This design was run with a modified .lib file in place of the original IHP SG13G2 PDK's. Gate delays, capacitances and power were changed (see the excerpt below), so these are not the results of the original IHP SG13G2. The PDK's .lef, .gds and wire RC files are unchanged.

==> config.mk <==
export PLATFORM = ihp-sg13g2
export DESIGN_NAME = safety_boot_seq
export DESIGN_NICKNAME = d
export VERILOG_FILES = /design/src/rtl/safety_boot_seq.sv
export SDC_FILE = /design/constraint.sdc
export NUM_CORES = 1
export LEC_CHECK = 0
export BUFFER_PORTS_ARGS = -buffer_cell sg13g2_buf_1
export CAP_MARGIN = 30
export CORE_MARGIN = 20
export CORE_UTILIZATION = 50
export CTS_CLUSTER_DIAMETER = 120
export DETAILED_ROUTE_END_ITERATION = 7
export HOLD_SLACK_MARGIN = 0.05
export LIB_FILES = /design/modified/sg13g2_stdcell_typ_1p20V_25C.lib
export PLACE_DENSITY = 0.86
export SYNTH_ARGS = -nofsm -noshare
export SYNTH_HDL_FRONTEND = slang
export SYNTH_SLANG_ARGS = --single-unit
==> constraint.sdc <==
create_clock -name clk_i -period 2.9 [get_ports clk_i]
set_input_delay 0.145 -clock clk_i [delete_from_list [all_inputs] [get_ports clk_i]]
set_output_delay 0.145 -clock clk_i [all_outputs]
set_load 0.01 [all_outputs]
==> src/rtl/safety_boot_seq.sv <==
// -----------------------------------------------------------------------------
// safety_boot_seq
//
// Autonomous boot sequencer for the safety island. On a start pulse it writes
// the boot address and the fetch-enable register of the SoC control block over
// the peripheral register bus. It then polls the core-status register every
// PollCycles idle cycles until the end-of-computation bit (bit 31) is set, and
// reports the exit code held in bits [30:0].
//
// Ports
//   clk_i, rst_i         clock, asynchronous active-high reset
//   start_i              start pulse (accepted only when idle or done)
//   boot_addr_i          boot address to write, sampled at start
//   max_polls_i          status poll budget, 0 = unlimited, sampled at start
//   req_o/addr_o/we_o/wdata_o/be_o   bus request channel (master side)
//   gnt_i                grant; a transfer is taken when req_o && gnt_i
//   rvalid_i/rdata_i/err_i           bus response channel
//   busy_o               sequence in progress
//   done_o               sequence finished, held until the next start
//   exit_code_o          core-status bits [30:0] at completion
//   success_o            finished cleanly with exit code 0
//   timeout_o            poll budget exhausted
//   bus_err_o            a bus response reported an error
// All outputs are registered.
// -----------------------------------------------------------------------------
module safety_boot_seq #(
   parameter int unsigned              AddrWidth        = 32,
   parameter logic [AddrWidth-1:0]     SocCtrlBase      = 32'h0020_0000,
   parameter logic [AddrWidth-1:0]     BootAddrOffset   = 32'h0,
   parameter logic [AddrWidth-1:0]     FetchEnOffset    = 32'h4,
   parameter logic [AddrWidth-1:0]     CoreStatusOffset = 32'h8,
   parameter int unsigned              PollCycles       = 1024
) (
   input  logic                 clk_i,
   input  logic                 rst_i,
   input  logic                 start_i,
   input  logic [31:0]          boot_addr_i,
   input  logic [15:0]          max_polls_i,
   output logic                 req_o,
   output logic [AddrWidth-1:0] addr_o,
   output logic                 we_o,
   output logic [31:0]          wdata_o,
   output logic [3:0]           be_o,
   input  logic                 gnt_i,
   input  logic                 rvalid_i,
   input  logic [31:0]          rdata_i,
   input  logic                 err_i,
   output logic                 busy_o,
   output logic                 done_o,
   output logic [30:0]          exit_code_o,
   output logic                 success_o,
   output logic                 timeout_o,
   output logic                 bus_err_o
);

   localparam logic [3:0] S_IDLE         = 4'd0;
   localparam logic [3:0] S_WR_BOOT      = 4'd1;
   localparam logic [3:0] S_WR_BOOT_RSP  = 4'd2;
   localparam logic [3:0] S_WR_FETCH     = 4'd3;
   localparam logic [3:0] S_WR_FETCH_RSP = 4'd4;
   localparam logic [3:0] S_WAIT         = 4'd5;
   localparam logic [3:0] S_RD_STAT      = 4'd6;
   localparam logic [3:0] S_RD_STAT_RSP  = 4'd7;
   localparam logic [3:0] S_DONE         = 4'd8;

   localparam logic [AddrWidth-1:0] BootAddr   = SocCtrlBase + BootAddrOffset;
   localparam logic [AddrWidth-1:0] FetchAddr  = SocCtrlBase + FetchEnOffset;
   localparam logic [AddrWidth-1:0] StatusAddr = SocCtrlBase + CoreStatusOffset;
   localparam logic [31:0]          WaitLoad   = 32'(PollCycles - 1);

   logic [3:0]           state_q, state_d;
   logic [31:0]          boot_addr_q, boot_addr_d;
   logic [15:0]          max_polls_q, max_polls_d;
   logic [15:0]          poll_cnt_q, poll_cnt_d;
   logic [15:0]          poll_nxt;
   logic [31:0]          wait_cnt_q, wait_cnt_d;
   logic                 req_q, req_d;
   logic [AddrWidth-1:0] addr_q, addr_d;
   logic                 we_q, we_d;
   logic [31:0]          wdata_q, wdata_d;
   logic [3:0]           be_q, be_d;
   logic                 busy_q, busy_d;
   logic                 done_q, done_d;
   logic [30:0]          exit_code_q, exit_code_d;
   logic                 success_q, success_d;
   logic                 timeout_q, timeout_d;
   logic                 bus_err_q, bus_err_d;

   always_comb begin
      state_d     = state_q;
      boot_addr_d = boot_addr_q;
      max_polls_d = max_polls_q;
      poll_cnt_d  = poll_cnt_q;
      wait_cnt_d  = wait_cnt_q;
      exit_code_d = exit_code_q;
      success_d   = success_q;
      timeout_d   = timeout_q;
      bus_err_d   = bus_err_q;
      // Saturating increment: an unlimited run can never wrap into a
      // count that matches a budget.
      poll_nxt    = (poll_cnt_q == 16'hFFFF) ? poll_cnt_q : poll_cnt_q + 16'd1;

      case (state_q)
         S_IDLE, S_DONE: begin
            if (start_i) begin
               boot_addr_d = boot_addr_i;
               max_polls_d = max_polls_i;
               poll_cnt_d  = 16'd0;
               exit_code_d = 31'd0;
               success_d   = 1'b0;
               timeout_d   = 1'b0;
               bus_err_d   = 1'b0;
               state_d     = S_WR_BOOT;
            end
         end
         S_WR_BOOT: begin
            if (gnt_i) state_d = S_WR_BOOT_RSP;
         end
         S_WR_BOOT_RSP: begin
            if (rvalid_i) begin
               if (err_i) begin
                  bus_err_d = 1'b1;
                  state_d   = S_DONE;
               end else begin
                  state_d   = S_WR_FETCH;
               end
            end
         end
         S_WR_FETCH: begin
            if (gnt_i) state_d = S_WR_FETCH_RSP;
         end
         S_WR_FETCH_RSP: begin
            if (rvalid_i) begin
               if (err_i) begin
                  bus_err_d  = 1'b1;
                  state_d    = S_DONE;
               end else begin
                  wait_cnt_d = WaitLoad;
                  state_d    = S_WAIT;
               end
            end
         end
         S_WAIT: begin
            if (wait_cnt_q == 32'd0) state_d = S_RD_STAT;
            else                     wait_cnt_d = wait_cnt_q - 32'd1;
         end
         S_RD_STAT: begin
            if (gnt_i) state_d = S_RD_STAT_RSP;
         end
         S_RD_STAT_RSP: begin
            if (rvalid_i) begin
               if (err_i) begin
                  bus_err_d   = 1'b1;
                  state_d     = S_DONE;
               end else if (rdata_i[31]) begin
                  exit_code_d = rdata_i[30:0];
                  success_d   = (rdata_i[30:0] == 31'd0);
                  state_d     = S_DONE;
               end else begin
                  poll_cnt_d  = poll_nxt;
                  if ((max_polls_q != 16'd0) && (poll_nxt == max_polls_q)) begin
                     timeout_d = 1'b1;
                     state_d   = S_DONE;
                  end else begin
                     wait_cnt_d = WaitLoad;
                     state_d    = S_WAIT;
                  end
               end
            end
         end
         default: state_d = S_IDLE;
      endcase

      // Bus request fields are decoded from the next state so they are
      // registered together and remain stable for as long as a request
      // state is held waiting for grant.
      req_d   = 1'b0;
      addr_d  = '0;
      we_d    = 1'b0;
      wdata_d = 32'd0;
      be_d    = 4'h0;
      case (state_d)
         S_WR_BOOT: begin
            req_d   = 1'b1;
            addr_d  = BootAddr;
            we_d    = 1'b1;
            wdata_d = boot_addr_d;
            be_d    = 4'hF;
         end
         S_WR_FETCH: begin
            req_d   = 1'b1;
            addr_d  = FetchAddr;
            we_d    = 1'b1;
            wdata_d = 32'h1;
            be_d    = 4'hF;
         end
         S_RD_STAT: begin
            req_d   = 1'b1;
            addr_d  = StatusAddr;
            be_d    = 4'hF;
         end
         default: ;
      endcase

      busy_d = (state_d != S_IDLE) && (state_d != S_DONE);
      done_d = (state_d == S_DONE);
   end

   always_ff @(posedge clk_i or posedge rst_i) begin
      if (rst_i) begin
         state_q     <= S_IDLE;
         boot_addr_q <= 32'd0;
         max_polls_q <= 16'd0;
         poll_cnt_q  <= 16'd0;
         wait_cnt_q  <= 32'd0;
         req_q       <= 1'b0;
         addr_q      <= '0;
         we_q        <= 1'b0;
         wdata_q     <= 32'd0;
         be_q        <= 4'h0;
         busy_q      <= 1'b0;
         done_q      <= 1'b0;
         exit_code_q <= 31'd0;
         success_q   <= 1'b0;
         timeout_q   <= 1'b0;
         bus_err_q   <= 1'b0;
      end else begin
         state_q     <= state_d;
         boot_addr_q <= boot_addr_d;
         max_polls_q <= max_polls_d;
         poll_cnt_q  <= poll_cnt_d;
         wait_cnt_q  <= wait_cnt_d;
         req_q       <= req_d;
         addr_q      <= addr_d;
         we_q        <= we_d;
         wdata_q     <= wdata_d;
         be_q        <= be_d;
         busy_q      <= busy_d;
         done_q      <= done_d;
         exit_code_q <= exit_code_d;
         success_q   <= success_d;
         timeout_q   <= timeout_d;
         bus_err_q   <= bus_err_d;
      end
   end

   assign req_o       = req_q;
   assign addr_o      = addr_q;
   assign we_o        = we_q;
   assign wdata_o     = wdata_q;
   assign be_o        = be_q;
   assign busy_o      = busy_q;
   assign done_o      = done_q;
   assign exit_code_o = exit_code_q;
   assign success_o   = success_q;
   assign timeout_o   = timeout_q;
   assign bus_err_o   = bus_err_q;

endmodule

==> ihp-sg13g2_excerpts/config.mk <==
# Excerpt of ihp-sg13g2/config.mk
# The design's config.mk overrides what is set with ?=.
export DONT_USE_CELLS += \
sg13g2_lgcp_1 \
sg13g2_sighold \
sg13g2_slgcp_1 \
sg13g2_dfrbp_2
export IO_PLACER_V ?= Metal2
export IO_PLACER_H ?= Metal3
export MIN_ROUTING_LAYER    ?= Metal2
export MAX_ROUTING_LAYER    ?= Metal5
==> ihp-sg13g2_excerpts/tech.lef <==
# Excerpt of ihp-sg13g2/lef/sg13g2_tech.lef
LAYER Metal1
  TYPE ROUTING ;
  DIRECTION HORIZONTAL ;
  PITCH 0.42 ;
  WIDTH 0.16 ;
END Metal1
LAYER Metal2
  TYPE ROUTING ;
  DIRECTION VERTICAL ;
  PITCH 0.48 ;
  WIDTH 0.20 ;
END Metal2
LAYER Metal3
  TYPE ROUTING ;
  DIRECTION HORIZONTAL ;
  PITCH 0.42 ;
  WIDTH 0.20 ;
END Metal3
LAYER Metal4
  TYPE ROUTING ;
  DIRECTION VERTICAL ;
  PITCH 0.48 ;
  WIDTH 0.20 ;
END Metal4
LAYER Metal5
  TYPE ROUTING ;
  DIRECTION HORIZONTAL ;
  PITCH 0.42 ;
  WIDTH 0.20 ;
END Metal5
# Excerpt of ihp-sg13g2/lef/sg13g2_stdcell.lef
SITE CoreSite
  CLASS CORE ;
  SIZE 0.48 BY 3.78 ;
END CoreSite
==> ihp-sg13g2_excerpts/setRC.tcl <==
# Excerpt of ihp-sg13g2/setRC.tcl
# Resistance in kohm and capacitance in pF, per um of wire. Final timing uses extracted values instead.
set_layer_rc -layer Metal2 -resistance 2.53519E-03 -capacitance 1.69121E-04
set_layer_rc -layer Metal3 -resistance 1.54329E-03 -capacitance 1.82832E-04
set_layer_rc -layer Metal4 -resistance 6.31424E-04 -capacitance 1.66454E-04
set_layer_rc -layer Metal5 -resistance 6.84051E-04 -capacitance 8.57431E-05
set_wire_rc -signal -resistance 2.07259E-03 -capacitance 1.73072E-04
set_wire_rc -clock -resistance 2.48603E-03 -capacitance 1.44812E-04
==> ihp-sg13g2_excerpts/modified/cells.lib <==
/* Modified .lib (not the original IHP SG13G2 values) */
/* Excerpt of the modified library that the flow read. It holds, for a selection of cell families,
   the type with the most instances after synthesis of run 1. It also covers part of the worst setup
   path after layout of run 1. Delay tables are given for some arcs of that path, cut to the rows
   and columns near its slews and loads. Of an arc's conditions, only those that set its delay on
   the path are kept. The other tables are samples, cut to their first index points. Other cells,
   attributes and tables are omitted. */
/* /design/modified/sg13g2_stdcell_typ_1p20V_25C.lib (modified) */
library (sg13g2_stdcell_typ_1p20V_25C) {
  delay_model : table_lookup;
  capacitive_load_unit (1,pf);
  leakage_power_unit : "1pW";
  time_unit : "1ns";
  voltage_unit : "1V";
  nom_voltage : 1.2;
  power_lut_template (POWER_7x7ds1) {
    variable_1 : input_transition_time;
    variable_2 : total_output_net_capacitance;
  }
  lu_table_template (TIMING_DELAY_7x7ds1) {
    variable_1 : input_net_transition;
    variable_2 : total_output_net_capacitance;
  }
  power_lut_template (passive_POWER_7x1ds1) {
    variable_1 : input_transition_time;
  }
  cell (sg13g2_a21o_1) {
    area : 12.7008;
    pin (X) {
      direction : "output";
      function : "((A1*A2)+B1)";
      timing () {
        related_pin : "B1";
        timing_sense : positive_unate;
        timing_type : combinational;
        when : "(A1 * !A2)";
        cell_rise (TIMING_DELAY_7x7ds1) {
          index_1 ("0.174, 0.3294");
          index_2 ("0.001, 0.0234");
          values ( \
            "0.087642, 0.144489", \
            "0.111661, 0.17236" \
          );
        }
      }
    }
    pin (A1) {
      direction : "input";
      capacitance : 0.00239147;
      rise_capacitance : 0.00238478;
      fall_capacitance : 0.00239817;
    }
    pin (A2) {
      direction : "input";
      capacitance : 0.00247046;
      rise_capacitance : 0.00250922;
      fall_capacitance : 0.00243169;
    }
    pin (B1) {
      direction : "input";
      capacitance : 0.00231583;
      rise_capacitance : 0.00237244;
      fall_capacitance : 0.00225923;
    }
  }
  cell (sg13g2_a21oi_1) {
    area : 9.072;
    cell_leakage_power : 198.045;
    pin (Y) {
      direction : "output";
      function : "!((A1*A2)+B1)";
    }
    pin (A1) {
      direction : "input";
      capacitance : 0.00265225;
      rise_capacitance : 0.00262761;
      fall_capacitance : 0.00267689;
    }
    pin (A2) {
      direction : "input";
      capacitance : 0.00268355;
      rise_capacitance : 0.00272432;
      fall_capacitance : 0.00264278;
    }
    pin (B1) {
      direction : "input";
      capacitance : 0.0025329;
      rise_capacitance : 0.00259494;
      fall_capacitance : 0.00247086;
    }
  }
  cell (sg13g2_and2_1) {
    area : 9.072;
    cell_leakage_power : 357.786;
    pin (X) {
      direction : "output";
      function : "(A*B)";
      timing () {
        related_pin : "A";
        timing_sense : positive_unate;
        timing_type : combinational;
        cell_rise (TIMING_DELAY_7x7ds1) {
          index_1 ("0.0186, 0.0966, 0.174");
          index_2 ("0.001, 0.0234, 0.039");
          values ( \
            "0.0590048, 0.120223, 0.159119", \
            "0.0876536, 0.149738, 0.188566", \
            "0.106454, 0.169274, 0.208303" \
          );
        }
      }
    }
    pin (A) {
      direction : "input";
      capacitance : 0.00266969;
      rise_capacitance : 0.00267159;
      fall_capacitance : 0.00266778;
    }
    pin (B) {
      direction : "input";
      capacitance : 0.00266293;
      rise_capacitance : 0.00271897;
      fall_capacitance : 0.00260688;
    }
  }
  cell (sg13g2_buf_1) {
    area : 7.2576;
    cell_leakage_power : 281.308;
    pin (X) {
      direction : "output";
      function : "A";
      timing () {
        related_pin : "A";
        timing_sense : positive_unate;
        timing_type : combinational;
        cell_fall (TIMING_DELAY_7x7ds1) {
          index_1 ("0.0186, 0.0966, 0.174, 0.3294, 0.6408, 1.263");
          index_2 ("0.0234, 0.039");
          values ( \
            "0.162915, 0.215589", \
            "0.214625, 0.267398", \
            "0.246831, 0.299768", \
            "0.293829, 0.346624", \
            "0.358281, 0.411128", \
            "0.44229, 0.497057" \
          );
        }
      }
    }
    pin (A) {
      direction : "input";
      capacitance : 0.00244446;
      rise_capacitance : 0.00247615;
      fall_capacitance : 0.00241277;
    }
  }
  cell (sg13g2_dfrbpq_1) {
    area : 48.9888;
    cell_leakage_power : 934.244;
    pin (Q) {
      direction : "output";
      function : "IQ";
      timing () {
        related_pin : "CLK";
        timing_sense : non_unate;
        timing_type : rising_edge;
        cell_rise (TIMING_DELAY_7x7ds1) {
          index_1 ("0.0186, 0.0966");
          index_2 ("0.0234, 0.039, 0.0648");
          values ( \
            "0.259221, 0.3099, 0.393988", \
            "0.303851, 0.354667, 0.438336" \
          );
        }
      }
    }
    pin (CLK) {
      direction : "input";
      capacitance : 0.00265889;
      rise_capacitance : 0.00285058;
      fall_capacitance : 0.00243526;
      internal_power () {
        rise_power (passive_POWER_7x1ds1) {
          index_1 ("0.0186, 0.0966");
          values ( \
            "0.00563387, 0.00543685" \
          );
        }
      }
    }
    pin (D) {
      direction : "input";
      capacitance : 0.00136284;
      rise_capacitance : 0.00135315;
      fall_capacitance : 0.00137253;
    }
    pin (RESET_B) {
      direction : "input";
      capacitance : 0.00488319;
      rise_capacitance : 0.00489273;
      fall_capacitance : 0.00487524;
    }
    ff (IQ,IQN) {
      clear : "RESET_B'";
      clocked_on : "CLK";
      next_state : "D";
    }
  }
  cell (sg13g2_inv_1) {
    area : 5.4432;
    cell_leakage_power : 107.735;
    pin (Y) {
      direction : "output";
      function : "!(A)";
      timing () {
        related_pin : "A";
        timing_sense : negative_unate;
        timing_type : combinational;
        cell_rise (TIMING_DELAY_7x7ds1) {
          index_1 ("0.0186, 0.0966, 0.174");
          index_2 ("0.001, 0.0234");
          values ( \
            "0.0187139, 0.0772562", \
            "0.0362484, 0.115915", \
            "0.045008, 0.146537" \
          );
        }
      }
    }
    pin (A) {
      direction : "input";
      capacitance : 0.00246601;
      rise_capacitance : 0.00251051;
      fall_capacitance : 0.00242151;
    }
  }
  cell (sg13g2_mux2_1) {
    area : 18.144;
    cell_leakage_power : 576.433;
    pin (X) {
      direction : "output";
      function : "(!S*A0)+(S*A1)";
      timing () {
        related_pin : "A0";
        timing_sense : positive_unate;
        timing_type : combinational;
        cell_rise (TIMING_DELAY_7x7ds1) {
          index_1 ("0.0186, 0.0966, 0.174");
          index_2 ("0.001, 0.0234, 0.039");
          values ( \
            "0.0715415, 0.135491, 0.175688", \
            "0.103701, 0.167952, 0.208236", \
            "0.125585, 0.190644, 0.231058" \
          );
        }
      }
      internal_power () {
        related_pin : "S";
        rise_power (POWER_7x7ds1) {
          index_1 ("0.0186, 0.0966");
          index_2 ("0.001, 0.0234, 0.039");
          values ( \
            "0.00862293, 0.0089845, 0.00901063", \
            "0.00853616, 0.00887939, 0.00893487" \
          );
        }
      }
    }
    pin (A0) {
      direction : "input";
      capacitance : 0.00291958;
      rise_capacitance : 0.00296416;
      fall_capacitance : 0.00287498;
    }
    pin (A1) {
      direction : "input";
      capacitance : 0.00302884;
      rise_capacitance : 0.00307325;
      fall_capacitance : 0.00298444;
    }
    pin (S) {
      direction : "input";
      capacitance : 0.00530283;
      rise_capacitance : 0.00535142;
      fall_capacitance : 0.00525423;
    }
  }
  cell (sg13g2_nand2_1) {
    area : 7.2576;
    cell_leakage_power : 103.994;
    pin (Y) {
      direction : "output";
      function : "!(A*B)";
      internal_power () {
        related_pin : "B";
        rise_power (POWER_7x7ds1) {
          index_1 ("0.0186, 0.0966");
          index_2 ("0.001, 0.0234, 0.039");
          values ( \
            "0.00132352, 0.00142363, 0.00140688", \
            "0.00122002, 0.00133127, 0.00133479" \
          );
        }
      }
    }
    pin (A) {
      direction : "input";
      capacitance : 0.00271277;
      rise_capacitance : 0.00275198;
      fall_capacitance : 0.00267357;
    }
    pin (B) {
      direction : "input";
      capacitance : 0.00279943;
      rise_capacitance : 0.00291027;
      fall_capacitance : 0.00268859;
    }
  }
  cell (sg13g2_nand4_1) {
    area : 10.8864;
    pin (Y) {
      direction : "output";
      function : "!(A*B*C*D)";
      timing () {
        related_pin : "C";
        timing_sense : negative_unate;
        timing_type : combinational;
        cell_fall (TIMING_DELAY_7x7ds1) {
          index_1 ("0.0186, 0.0966, 0.174, 0.3294, 0.6408");
          index_2 ("0.001, 0.0234, 0.039, 0.0648");
          values ( \
            "0.0641437, 0.208262, 0.307493, 0.471337", \
            "0.0849204, 0.232553, 0.332121, 0.496434", \
            "0.099438, 0.253668, 0.353798, 0.51817", \
            "0.120882, 0.291593, 0.39492, 0.560757", \
            "0.149724, 0.356246, 0.468674, 0.642851" \
          );
        }
      }
    }
    pin (A) {
      direction : "input";
      capacitance : 0.00269877;
      rise_capacitance : 0.00272832;
      fall_capacitance : 0.00266921;
    }
    pin (B) {
      direction : "input";
      capacitance : 0.00282972;
      rise_capacitance : 0.00292056;
      fall_capacitance : 0.00273887;
    }
    pin (C) {
      direction : "input";
      capacitance : 0.00284733;
      rise_capacitance : 0.00295011;
      fall_capacitance : 0.00274454;
    }
    pin (D) {
      direction : "input";
      capacitance : 0.00281938;
      rise_capacitance : 0.00293399;
      fall_capacitance : 0.00270477;
    }
  }
  cell (sg13g2_nor2_1) {
    area : 7.2576;
    cell_leakage_power : 112.776;
    pin (Y) {
      direction : "output";
      function : "!(A+B)";
    }
    pin (A) {
      direction : "input";
      capacitance : 0.00325353;
      rise_capacitance : 0.00322303;
      fall_capacitance : 0.00328402;
    }
    pin (B) {
      direction : "input";
      capacitance : 0.00312339;
      rise_capacitance : 0.00320226;
      fall_capacitance : 0.00304451;
    }
  }
  cell (sg13g2_nor4_2) {
    area : 21.7728;
    pin (Y) {
      direction : "output";
      function : "!(A+B+C+D)";
      timing () {
        related_pin : "D";
        timing_sense : negative_unate;
        timing_type : combinational;
        cell_rise (TIMING_DELAY_7x7ds1) {
          index_1 ("0.0186, 0.0966, 0.174");
          index_2 ("0.001, 0.0468");
          values ( \
            "0.0554167, 0.302523", \
            "0.0770181, 0.325323", \
            "0.0929249, 0.349624" \
          );
        }
      }
    }
    pin (A) {
      direction : "input";
      capacitance : 0.006162;
      rise_capacitance : 0.00609081;
      fall_capacitance : 0.00623318;
    }
    pin (B) {
      direction : "input";
      capacitance : 0.00611736;
      rise_capacitance : 0.0060988;
      fall_capacitance : 0.00613592;
    }
    pin (C) {
      direction : "input";
      capacitance : 0.0060691;
      rise_capacitance : 0.00609916;
      fall_capacitance : 0.00603905;
    }
    pin (D) {
      direction : "input";
      capacitance : 0.00592135;
      rise_capacitance : 0.00611899;
      fall_capacitance : 0.00572371;
    }
  }
  cell (sg13g2_o21ai_1) {
    area : 9.072;
    cell_leakage_power : 317.866;
    pin (Y) {
      direction : "output";
      function : "!((A1+A2)*B1)";
      timing () {
        related_pin : "A1";
        timing_sense : negative_unate;
        timing_type : combinational;
        cell_rise (TIMING_DELAY_7x7ds1) {
          index_1 ("0.0186, 0.0966, 0.174");
          index_2 ("0.001, 0.0234");
          values ( \
            "0.0975886, 0.326495", \
            "0.139209, 0.373807", \
            "0.166271, 0.414297" \
          );
        }
      }
    }
    pin (A1) {
      direction : "input";
      capacitance : 0.00313554;
      rise_capacitance : 0.00322169;
      fall_capacitance : 0.0030494;
    }
    pin (A2) {
      direction : "input";
      capacitance : 0.00310676;
      rise_capacitance : 0.00328061;
      fall_capacitance : 0.0029329;
    }
    pin (B1) {
      direction : "input";
      capacitance : 0.00298496;
      rise_capacitance : 0.00306865;
      fall_capacitance : 0.00290127;
    }
  }
  cell (sg13g2_or2_1) {
    area : 9.072;
    cell_leakage_power : 233.237;
    pin (X) {
      direction : "output";
      function : "(A+B)";
      timing () {
        related_pin : "A";
        timing_sense : positive_unate;
        timing_type : combinational;
        cell_fall (TIMING_DELAY_7x7ds1) {
          index_1 ("0.0966, 0.174, 0.3294");
          index_2 ("0.0234, 0.039");
          values ( \
            "0.264457, 0.315301", \
            "0.295745, 0.34698", \
            "0.342496, 0.394498" \
          );
        }
      }
    }
    pin (A) {
      direction : "input";
      capacitance : 0.00219719;
      rise_capacitance : 0.00218878;
      fall_capacitance : 0.00220559;
    }
    pin (B) {
      direction : "input";
      capacitance : 0.00204444;
      rise_capacitance : 0.00209057;
      fall_capacitance : 0.00199829;
    }
  }
  cell (sg13g2_tielo) {
    area : 7.2576;
    cell_leakage_power : 127.844;
    pin (L_LO) {
      direction : "output";
      function : "0";
    }
  }
  cell (sg13g2_xnor2_1) {
    area : 14.5152;
    cell_leakage_power : 391.482;
    pin (Y) {
      direction : "output";
      function : "!(A^B)";
      timing () {
        related_pin : "A";
        timing_sense : non_unate;
        timing_type : combinational;
        cell_rise (TIMING_DELAY_7x7ds1) {
          index_1 ("0.0186, 0.0966");
          index_2 ("0.001, 0.0234");
          values ( \
            "0.0777864, 0.266573", \
            "0.117171, 0.312574" \
          );
        }
      }
    }
    pin (A) {
      direction : "input";
      capacitance : 0.00612775;
      rise_capacitance : 0.00616393;
      fall_capacitance : 0.00609157;
    }
    pin (B) {
      direction : "input";
      capacitance : 0.00554626;
      rise_capacitance : 0.00556947;
      fall_capacitance : 0.00552304;
    }
  }
}
# results with the modified .lib
# Yosys cells after proc, flatten, opt, wreduce, memory -nomap -nowiden
# Index checks and enable logic that the tools add are counted.
# Widths: inputs -> output; s select.
[word_totals]
n_memories = 0
ram_bits = 0
register_bits = 206
latchBits = 0
romBits = 0
elab_cells = 118
input_bits = 86
output_inout_bits = 106
[op_classes]
addsub = 2
multipliers = 0
n_shift = 0
bitwise_logic = 0
div_mod_pow = 0
eq_ne = 27
reduce_logical = 20
magnitude_cmp = 0
muxes = 53
[ops]
columns = ["op", "count"]
rows = [
  ["$mux 32", 9],
  ["$mux 31", 4],
  ["$pmux 32 s3", 1],
  ["$mux 16", 5],
  ["$pmux 22 s3", 1],
  ["$pmux 32 s2", 1],
  ["$pmux 31 s2", 1],
  ["$mux 4", 14],
  ["$logic_not 32->1", 1],
  ["$pmux 16 s2", 1],
  ["$pmux 4 s8", 1],
  ["$sub 32x1->32 const B", 1],
  ["$logic_not 31->1", 1],
  ["$eq 4x3->1 const B", 5],
  ["$ne 2x2->1 const B", 10],
  ["$add 16x1->16 const B", 1],
  ["$eq 16x16->1", 1],
  ["$eq 16x16->1 const B", 1],
  ["$reduce_bool 16->1", 1],
  ["$eq 4x2->1 const B", 3],
  ["$mux 1", 12],
  ["$reduce_and 5->1", 2],
  ["$eq 4x1->1 const B", 2],
  ["$eq 4x4->1 const B", 2],
  ["14 further kinds", 21],
]

# Logic depth before layout (Yosys ltp)
# Gate-level depths: netlist of run 1.
[logic_depth]
word_depth = 12
ltp_mapped = 12
depth_no_buf = 8

# Worst setup path after synthesis of run 1
# OpenSTA, ideal clock, no wires.
[synth_timing]
path_kind = "reg2reg"
startpoint = "reg poll_cnt_q[2]"
endpoint = "reg wait_cnt_q[1]"
arrival_time_ps = 1923
required_time_ps = 2747
path_slack_ps = 824
path_buffers = 4
setup_ps = 153
stages_incl_launch_ff = 13
synth_period_minus_slack_ps = 2076
path_cell_list = "dfrbpq_1 > buf_8 > nand4_1 > buf_2 > buf_4 > nor4_1 > mux2_1 > xor2_1 > or3_1 > nor4_2 > and2_1 > buf_2 > o21ai_1"
[synth_via]
elab_chain_cells = 6
word_cells_on_any_way = 7
classes_between = "add/sub (1); eq/ne (3); mux (1); reduce/logical (2)"
[synth_lines]
columns = ["element", "line", "source"]
rows = [
  ["start: declaration", "74", "logic [15:0] poll_cnt_q, poll_cnt_d;"],
  ["start signal: assignment", "231", "poll_cnt_q <= poll_cnt_d;"],
  ["$add 16x1->16 or $eq 16x16->1 (tied branches)", "101", "poll_nxt = (poll_cnt_q == 16'hFFFF) ? poll_cnt_q : poll_cnt_q + 16'd1;"],
  ["$mux 16 (*)", "101", ""],
  ["$eq 16x16->1 (*)", "161", "if ((max_polls_q != 16'd0) && (poll_nxt == max_polls_q)) begin"],
  ["$logic_and 1x1->1 (*)", "161", ""],
  ["$ne 2x2->1 (no source line) (*)", "--", ""],
  ["$reduce_and 8->1 (no source line) (*)", "--", ""],
  ["end signal: assignment", "232", "wait_cnt_q <= wait_cnt_d;"],
  ["end: declaration", "76", "logic [31:0] wait_cnt_q, wait_cnt_d;"],
]
# Every way passes the cells marked *; elsewhere a longest branch is shown, timed or not.
# A chain may end at the register's enable or synchronous reset.

# Final worst setup path of run 1
[layout_timing]
startpoint = "reg poll_cnt_q[2]"
endpoint = "reg wait_cnt_q[13]"
# The elaborated chain is that of the path after synthesis.

# The excerpt's cells in the synthesized netlist of run 1
[synth_cell_usage]
columns = ["lib_cell", "count", "total_area_um2"]
rows = [
  ["dfrbpq_1", 171, 8377.1],
  ["nand2_1", 105, 762.0],
  ["o21ai_1", 84, 762.0],
  ["buf_1", 75, 544.3],
  ["a21oi_1", 65, 589.7],
  ["mux2_1", 51, 925.3],
  ["nor2_1", 47, 341.1],
  ["inv_1", 35, 190.5],
  ["and2_1", 18, 163.3],
  ["nand4_1", 16, 174.2],
  ["a21o_1", 10, 127.0],
  ["or2_1", 9, 81.6],
  ["nor4_2", 6, 130.6],
  ["xnor2_1", 4, 58.1],
  ["tielo", 1, 7.3],
  ["types not in the excerpt (19)", 205, 2187.6],
  ["all cells", 902, 15421.8],
]

# Worst setup path after layout of run 1, arc by arc
# Loads are pin plus wire capacitance. Wire resistance can move a delay away from a plain table lookup.
[layout_path_start]
path_kind = "reg2reg"
launch_clock_arrival_ns = 0.6201
[layout_path_arcs]
columns = ["lib_cell", "pins", "edge_in_out", "wire_delay_in_ns", "input_transition_ns", "fanout", "load_cap_pF", "arc_delay_ns"]
rows = [
  ["dfrbpq_1", "CLK to Q", "rise to rise", 0.0000, 0.0487, 8, 0.0369, 0.3196],
  ["nand4_1", "C to Y", "rise to fall", 0.0012, 0.1812, 8, 0.0437, 0.3847],
  ["buf_1", "A to X", "fall to fall", 0.0008, 0.4002, 6, 0.0286, 0.3259],
  ["or2_1", "A to X", "fall to fall", 0.0003, 0.1486, 6, 0.0278, 0.2997],
  ["nor4_2", "A to Y", "fall to rise", 0.0003, 0.1395, 5, 0.0219, 0.2422],
  ["a21o_1", "B1 to X", "rise to rise", 0.0003, 0.2240, 1, 0.0096, 0.1176],
  ["nand4_1", "C to Y", "rise to fall", 0.0002, 0.0449, 1, 0.0140, 0.1555],
  ["nor4_2", "D to Y", "fall to rise", 0.0004, 0.1490, 4, 0.0231, 0.2103],
  ["nand2_2", "A to Y", "rise to fall", 0.0005, 0.2242, 7, 0.0330, 0.1421],
  ["buf_1", "A to X", "fall to fall", 0.0008, 0.1185, 8, 0.0356, 0.2650],
  ["a22oi_1", "B2 to Y", "fall to rise", 0.0002, 0.1753, 1, 0.0050, 0.0994],
]
[layout_capture]
arrival_time_ns = 3.1872
required_time_ns = 3.3611
path_slack_ns = 0.1739

# results with the modified .lib
==> run metrics, run 1 <==
remaining routing DRC violations 0; Diodes inserted 0; critical path type reg2reg; crit path launch type flop; RSZ-0062 raised after global routing false; CTS Buffer Depth 3; Pwr Density slightly above 300 nW/µm²; top cells by count, synth dfrbpq_1 (171), nand2_1 (105), o21ai_1 (84); final setup vio count 0; design area 19700 µm²; Routed WL per cell ~32 µm; Slew Limit Headroom between 70 and 80%; final worst-path cycle share 94.0%; Root Buffer Master buf_8; 1st-pass router iterations 4; core area 29800 µm²; Worst setup EP type flop; Finished Core Util between 60% and 70%; Area contributors post-synth dfrbpq_1 (54%), mux2_1 (6.0%), nand2_1 (4.9%); Die X about 220 µm; first-pass GRT wire length 59500 µm; RePlAce Congestion 0.618; num rows 45; Layout Skew around 21 ps; initial antenna violation count 0; Post-CTS Resized 0; sequential share of the synthesized area a little over half; Placed Area between 15000 and 20000 µm²; via count slightly above 8000; # clock sinks approximately 170; Initial Util around 52%; post-DP HPWL 24800 µm; number of global-route vias before repair approximately 8000; Clock H-tree levels 5; R2R depth 10; Yosys warning total 1; GRT overflow 0; io pins roughly 190; Clock Latency Late Sink about 630 ps; VDD IR-drop max around 0.0034 V; setup tns final 0 ps; Max Clk Rate 367 MHz; die area approximately 46000 µm²; CTS Buf Count 49; Non-Filler Instances about 1200; n_taps 0; worst slew pin tran about 560 ps; max-fanout violation count 1; via/cell ratio between 6 and 7; maxcap violations 0; synth unique cells 34; status finished, violations left; top-count cell post-synth dfrbpq_1; synthesized area per cell about 17 µm²; post-synthesis cell count around 900; R2R Setup Slk 170 ps; I/O Buffers ~160; synthesis-to-finish area growth 27.4%; CTS tree built; final hold violations 0; WP data required ~3400 ps; Reg clk slew, reported paths about 50 ps; Seq cells post-synth ~170; Total Routing Usage GR a little under an eighth; Cells after DPL 1083; CP max FO 8; post-route ant nets 0; ys flop type dfrbpq_1; fraction of layout cells with a size suffix above 1 6.34%; Initial DRC Count between 600 and 700; worst r2r dst wait_cnt_q[13]$_DFFE_PP0P_; synthesized area 15400 µm²; crit path DAT ~3200 ps; dominant cell type by area after synthesis dfrbpq_1; min cycle time layout approximately 2700 ps; DIE HEIGHT approximately 220 µm; pin count of the biggest net entering global routing 17; fin. max-slew vios 0; share of the synthesized area in the top cell type approximately 54%; failing checks max-fanout violations; leakage power 1.75 µW; type of the worst min-delay path in2async; Final nets 1307; drt total wl roughly 39000 µm; worst r2r src poll_cnt_q[2]$_DFFE_PP0P_
==> sequential cells by signal, summed over array words and instances (netlist names), 2 cells and up <==
| register | count |
|---|---|
| boot_addr_q | 32 |
| wait_cnt_q | 32 |
| wdata_o | 32 |
| exit_code_o | 31 |
| max_polls_q | 16 |
| poll_cnt_q | 16 |
| state_q | 3 |
| addr_o | 2 |
==> cell usage in the layout (no fill, tap or decap), types with 9 or more instances in the layout <==
master / n
buf_1: 244
dfrbpq_1: 171
nand2_1: 105
dlygate4sd3_1: 87
o21ai_1: 84
a21oi_1: 65
mux2_1: 51
nor2_1: 47
nor2b_1: 45
inv_1: 34
buf_8: 33
nor3_1: 32
tielo: 29
nand2b_1: 23
and2_1: 18
nand4_1: 16
nor4_1: 16
buf_16: 16
buf_2: 16
a22oi_1: 15
nand3_1: 12
a21o_1: 10
or2_1: 9
==> cell families after synthesis <==
group | after synthesis | share of synthesized area (%)
mux | 51 | 6.00
other cells | 1 | 0.0471
compound gates | 182 | 11.4
xor+xnor | 8 | 0.753
simple gates | 358 | 21.0
flops | 171 | 54.3
buf+inv | 131 | 6.52
==> final cells by class <==
| cell class | count | area [µm²] |
|---|---|---|
| fillers | 1311 | 10100 |
| repair buffers | 336 | 3240 |
| flip-flops and latches | 171 | 8380 |
| tie cells | 29 | 210 |
| multi-input cells | 599 | 6030 |
| inverters | 35 | 192 |
| clock buffers | 60 | 1600 |
==> worst max path at each step <==
stage	cells after the start	end	start
4_1_cts	10	wait_cnt_q[13]$_DFFE_PP0P_	poll_cnt_q[2]$_DFFE_PP0P_
6_report	10	wait_cnt_q[13]$_DFFE_PP0P_	poll_cnt_q[2]$_DFFE_PP0P_
3_5_place_dp	10	wait_cnt_q[19]$_DFFE_PP0P_	poll_cnt_q[2]$_DFFE_PP0P_
5_1_grt	10	wait_cnt_q[28]$_DFFE_PP0P_	poll_cnt_q[2]$_DFFE_PP0P_
2_1_floorplan	12	wait_cnt_q[1]$_DFFE_PP0P_	poll_cnt_q[2]$_DFFE_PP0P_
3_3_place_gp	10	wait_cnt_q[11]$_DFFE_PP0P_	poll_cnt_q[2]$_DFFE_PP0P_
==> metrics by stage <==
step	hold WS (ps)	power [µW]	setup slack [ps]
after global routing	103	6330	3.59
after CTS	104	5900	270
after global placement	285	3710	490
after floorplan	258	3270	824
final	136	6020	174
after detailed placement	284	3770	319
==> power by group <==
part,switching (µW),total [µW],internal [µW]
clock network,819,2080,1260
logic,909,1500,593
registers,288,2430,2150
total,2020,6020,4000
==> critical path, stage by stage (launching register included) <==
cell      delay, ps
dfrbpq_1        320
nand4_1         380
buf_1           330
or2_1           300
nor4_2          240
a21o_1          120
nand4_1         160
nor4_2          210
nand2_2         140
buf_1           260
a22oi_1         100
==> metal layers <==
metal,GRT usage [%],routed length [µm]
Metal2,29.6,19900
Metal3,15.8,15500
Metal4,1.60,3870
Metal5,0,8
==> repair_timing <==
item	in CTS	in global routing
hold buffers	87	0
endpoints found under the hold margin	131	0
setup buffers	0	0
Note: power is estimated with default switching activity, not from simulation.
==> run 2: changes to the inputs <==
- GPL_ROUTABILITY_DRIVEN: unset -> 0
- RECOVER_POWER: unset -> 100
# results with the modified .lib
==> run metrics, run 2 (same netlist as run 1, synthesis figures left out) <==
number of global-route vias before repair roughly 8100; failing checks max-fanout violations; Total Routing Usage GR 11.3%; register area 8380 µm²; WP data required about 3400 ps; CP max FO 8; synthesis-to-finish area growth 27.2%; Worst setup EP type flop; CTS Buf Count about 50; fin. max-slew vios 0; first-pass GRT wire length 59500 µm; Clock Latency Late Sink between 600 and 700 ps; via count between 8000 and 9000; slowest stage cell on the critical path nand4_1; CTS tree built; R2R Setup Slk 160 ps; Metal4 WL roughly 3800 µm; Layout Skew just over 20 ps; Reg clk slew, reported paths about 50 ps; crit path DAT around 3200 ps; Initial DRC Count 731; WL Metal3 roughly 16000 µm; commonest non-fill, non-tap cell in the layout buf_1; CP Launch Point poll_cnt_q[2]$_DFFE_PP0P_; setup ws final 161 ps; RSZ-0062 raised after global routing false; maxcap violations 0; wl on Metal2 around 20000 µm; cell family with most CP delay simple AND/OR/NAND/NOR gates; worst r2r dst wait_cnt_q[13]$_DFFE_PP0P_; fraction of layout cells with a size suffix above 1 under 10%; dpl ws 319 ps; Pwr Density between 300 and 400 nW/µm²; worst slew pin tran between 500 and 600 ps; R2R depth 10; Worst path depth 10; Post-CTS Resized 0; Non-Filler Instances around 1200; WP buf/inv 2; min cycle time layout ~2700 ps; core area ~30000 µm²; most frequent cells in the layout buf_1 (249), dfrbpq_1 (171), nand2_1 (105); num rows between 40 and 50; worst r2r src poll_cnt_q[2]$_DFFE_PP0P_; worst setup path end wait_cnt_q[13]$_DFFE_PP0P_; critical path type reg2reg; Clock H-tree levels 5; # clock sinks 171; Initial Util about half; GRT overflow 0; leakage power between 1.5 and 2 µW; Max Clk Rate about 370 MHz; status finished, violations left; Cells after DPL around 1100; pin count of the biggest net entering global routing 17; worst hold margin around 250 ps; final setup vio count 0; via/cell ratio 6.73; max-fanout violation count 1; design area a little under 20000 µm²; remaining routing DRC violations 0; CP cell instances nand4_1 -> buf_1 -> or2_1 -> nor4_2 -> a21o_1 -> nand4_1 -> nor4_2 -> nand2_2 -> buf_1 -> a22oi_1; setup tns final 0 ps; I/O Buffers between 150 and 200; Diodes inserted 0; io pins around 190; VDD IR-drop max ~0.0034 V; CTS Buffer Depth 3; Slew Limit Headroom about 80%; Routed WL per cell between 30 and 40 µm; post-DP HPWL ~25000 µm; type of the worst min-delay path in2async; Die X roughly 220 µm; drt total wl 39300 µm; Placed Area around 17000 µm²; Worst path max stage delay between 300 and 400 ps; n_taps 0; Final nets around 1300; 1st-pass router iterations 5; crit path launch type flop; final worst-path cycle share 94.4%; Filler Cells Inserted approximately 1300; post-route ant nets 0; DIE HEIGHT roughly 220 µm; initial antenna violation count 0; die area 46500 µm²; multi-input logic area between 6000 and 7000 µm²; final hold violations 0; Root Buffer Master buf_8
-- run 2: power breakdown --
group          internal [µW]  switching, µW
Sequential              2150            285
Clock                   1260            819
Combinational            593            909
Total                   4000           2010
-- run 2: what timing repair did --
item / in CTS / in global routing
hold buffers: 87 / 0
endpoints found under the hold margin: 131 / 0
setup buffers: 0 / 0
-- run 2: per-stage QoR --
stage	util (%)	power, µW
2_1_floorplan	-	3270
3_3_place_gp	55.8	3710
3_5_place_dp	55.8	3770
4_1_cts	65.9	5900
5_1_grt	65.9	6330
6_report	65.9	6010
-- run 2: worst min-delay path by stage --
stage                            endpoint  slack [ps]  cells past startpoint
2_1_floorplan  exit_code_o[0]$_DFFE_PP0P_         260                      2
3_3_place_gp   wait_cnt_q[31]$_DFFE_PP0P_         280                      2
3_5_place_dp   wait_cnt_q[31]$_DFFE_PP0P_         280                      2
4_1_cts              state_q[2]$_DFF_PP0_         100                      3
5_1_grt         boot_addr_q[31]$_DFF_PP0_         240                      3
6_report        boot_addr_q[31]$_DFF_PP0_         250                      3
-- run 2: tightest hold or removal path, cell delays in order --
cell and delay, ps:
buf_1 100, inv_1 160, buf_1 290
-- run 2: layout make-up --
| type | count | share of cell area (%) |
|---|---|---|
| timing repair buffer | 336 | 16.4 |
| clock buffer | 60 | 8.17 |
| tie | 29 | 1.07 |
| inverter | 35 | 0.971 |
| sequential | 171 | 42.7 |
| multi-input combinational | 599 | 30.6 |
-- run 2: per-layer routing --
layer / up-vias / part of all wire, % / global-route usage [%]
Metal5: - / 0.010 / 0
Metal1: 3808 / - / -
Metal2: 3957 / 51 / 29.6
Metal3: 511 / 39 / 15.8
Metal4: 4 / 9.6 / 1.60
==> run 3: changes to the inputs <==
- CORE_UTILIZATION: 50 -> 55
- PLACE_DENSITY: 0.86 -> 0.9
- SLEW_MARGIN: unset -> 5
- clock period: 2.9 -> 3.1 ns (I/O delays scaled with it)
# results with the modified .lib
==> run metrics, run 3 (same netlist as run 1, synthesis figures left out) <==
status finished, violations left; failing checks max-fanout violations; number of global-route vias before repair just over 8000; CP Launch Point state_q[1]$_DFF_PP0_; via/cell ratio about 7.1; maxcap violations 0; max-fanout violation count 1; initial antenna violation count 0; Post-CTS Resized 0; post-route ant nets 0; Cells after DPL between 1000 and 1500; VDD IR-drop max roughly 0.0073 V; post-DP HPWL between 20000 and 30000 µm; Filler Cells Inserted between 1000 and 1500; CTS Buffer Depth 3; Final nets between 1000 and 1500; Non-Filler Instances between 1000 and 1500; Diodes inserted 0; worst r2r src state_q[1]$_DFF_PP0_; commonest non-fill, non-tap cell in the layout buf_1; WL Metal3 17500 µm; setup tns final 0 ps; fin. max-slew vios 0; Initial Util between 50% and 60%; Reg clk slew, reported paths approximately 60 ps; leakage power between 1 and 1.5 µW; RSZ-0062 raised after global routing false; CTS Buf Count 49; GRT overflow 0; Slew Limit Headroom 78.0%; Max Clk Rate 339 MHz; wl on Metal2 ~21000 µm; first-pass GRT wire length 65600 µm; Total Routing Usage GR about 14%; dpl ws 740 ps; post-CTS setup buffers 0; final setup vio count 0; die area about 43000 µm²; crit path launch type flop; min cycle time layout around 3000 ps; DIE HEIGHT ~210 µm; final worst-path cycle share 95.3%; Root Buffer Master buf_8; Die X roughly 210 µm; Routed WL per cell around 37 µm; pin count of the biggest net entering global routing 17; num rows 43; remaining routing DRC violations 0; cell mode on critical path buf_1; n_taps 0; worst hold margin 242 ps; synthesis-to-finish area growth 26.8%; core area roughly 27000 µm²; CP cell instances buf_1 -> nor2_1 -> and2_1 -> buf_1 -> buf_1 -> nor2_1 -> nor4_1 -> dlygate4sd3_1 -> a21o_1; WP data required between 3000 and 4000 ps; io pins 192; most frequent cells in the layout buf_1 (244), dfrbpq_1 (171), nand2_1 (106); 1st-pass router iterations 6; Metal4 WL 6240 µm; # clock sinks between 150 and 200; critical path type reg2reg; type of the worst min-delay path in2async; final hold violations 0; I/O Buffers ~160; slowest stage cell on the critical path dlygate4sd3_1; drt total wl 45200 µm; Power Total between 5000 and 6000 µW; Worst path max stage delay 690 ps; Layout Skew between 15 and 20 ps; fraction of layout cells with a size suffix above 1 under 10%; CTS tree built; worst slew pin tran ~550 ps; crit path DAT about 3400 ps; Initial DRC Count 950; Clock H-tree levels 5; Pwr Density ~300 nW/µm²; Worst setup EP type flop; CP max FO 8; Clock Latency Late Sink a little over 600 ps; setup ws final roughly 150 ps; via count just under 9000; R2R Setup Slk approximately 150 ps
run 3: cell count changes in the layout (fill, tap and decap cells not counted), sizes merged:
cell	delta
buf	-5
run 3: final cells by class:
cell class | count | area (µm²) | area share (%)
repair buffers | 331 | 3190 | 16.3
flip-flops and latches | 171 | 8380 | 42.8
inverters | 35 | 191 | 0.974
multi-input cells | 599 | 5990 | 30.6
clock buffers | 60 | 1600 | 8.20
tie cells | 29 | 210 | 1.08
run 3: through the flow:
stage	utilization (%)	instance area [µm²]
final	72.0	19600
after CTS	72.2	19600
after detailed placement	61.1	16600
after global placement	61.1	16600
after global routing	72.0	19600
after floorplan	-	15600
run 3: repair_timing:
action / in CTS / in global routing
hold buffers: 87 / 0
setup endpoints to repair: 0 / 0
endpoints found under the hold margin: 128 / 0
run 3: worst paths after layout:
path	to	cells after the start
hold / removal	max_polls_q[3]$_DFFE_PP0P_	3
min in group clk_i	wait_cnt_q[31]$_DFFE_PP0P_	2
setup reg to reg	success_o$_DFFE_PP0P_	9
setup / recovery	success_o$_DFFE_PP0P_	9
max in group asynchronous	boot_addr_q[12]$_DFF_PP0_	5
hold reg to reg	wait_cnt_q[31]$_DFFE_PP0P_	2
run 3: worst max-delay path: cells and delay by family, from the launching register on:
family | cells | cell delay [ps]
buffers and inverters | 4 | 1610
and+or+nand+nor | 4 | 830
DFF | 1 | 260
AOI/OAI and AO/OA | 1 | 100
run 3: report_power, final:
part	internal, µW	switching (µW)
Sequential	2010	324
Combinational	555	896
Clock	1180	804
Total	3740	2020
run 3: routing by layer:
metal / GRT usage [%] / vias to the layer above / part of all wire, %
Metal5: 0.0246 / - / 0.26
Metal4: 3.21 / 29 / 14
Metal3: 18.7 / 760 / 39
Metal2: 36.0 / 4087 / 47
Metal1: - / 3802 / -
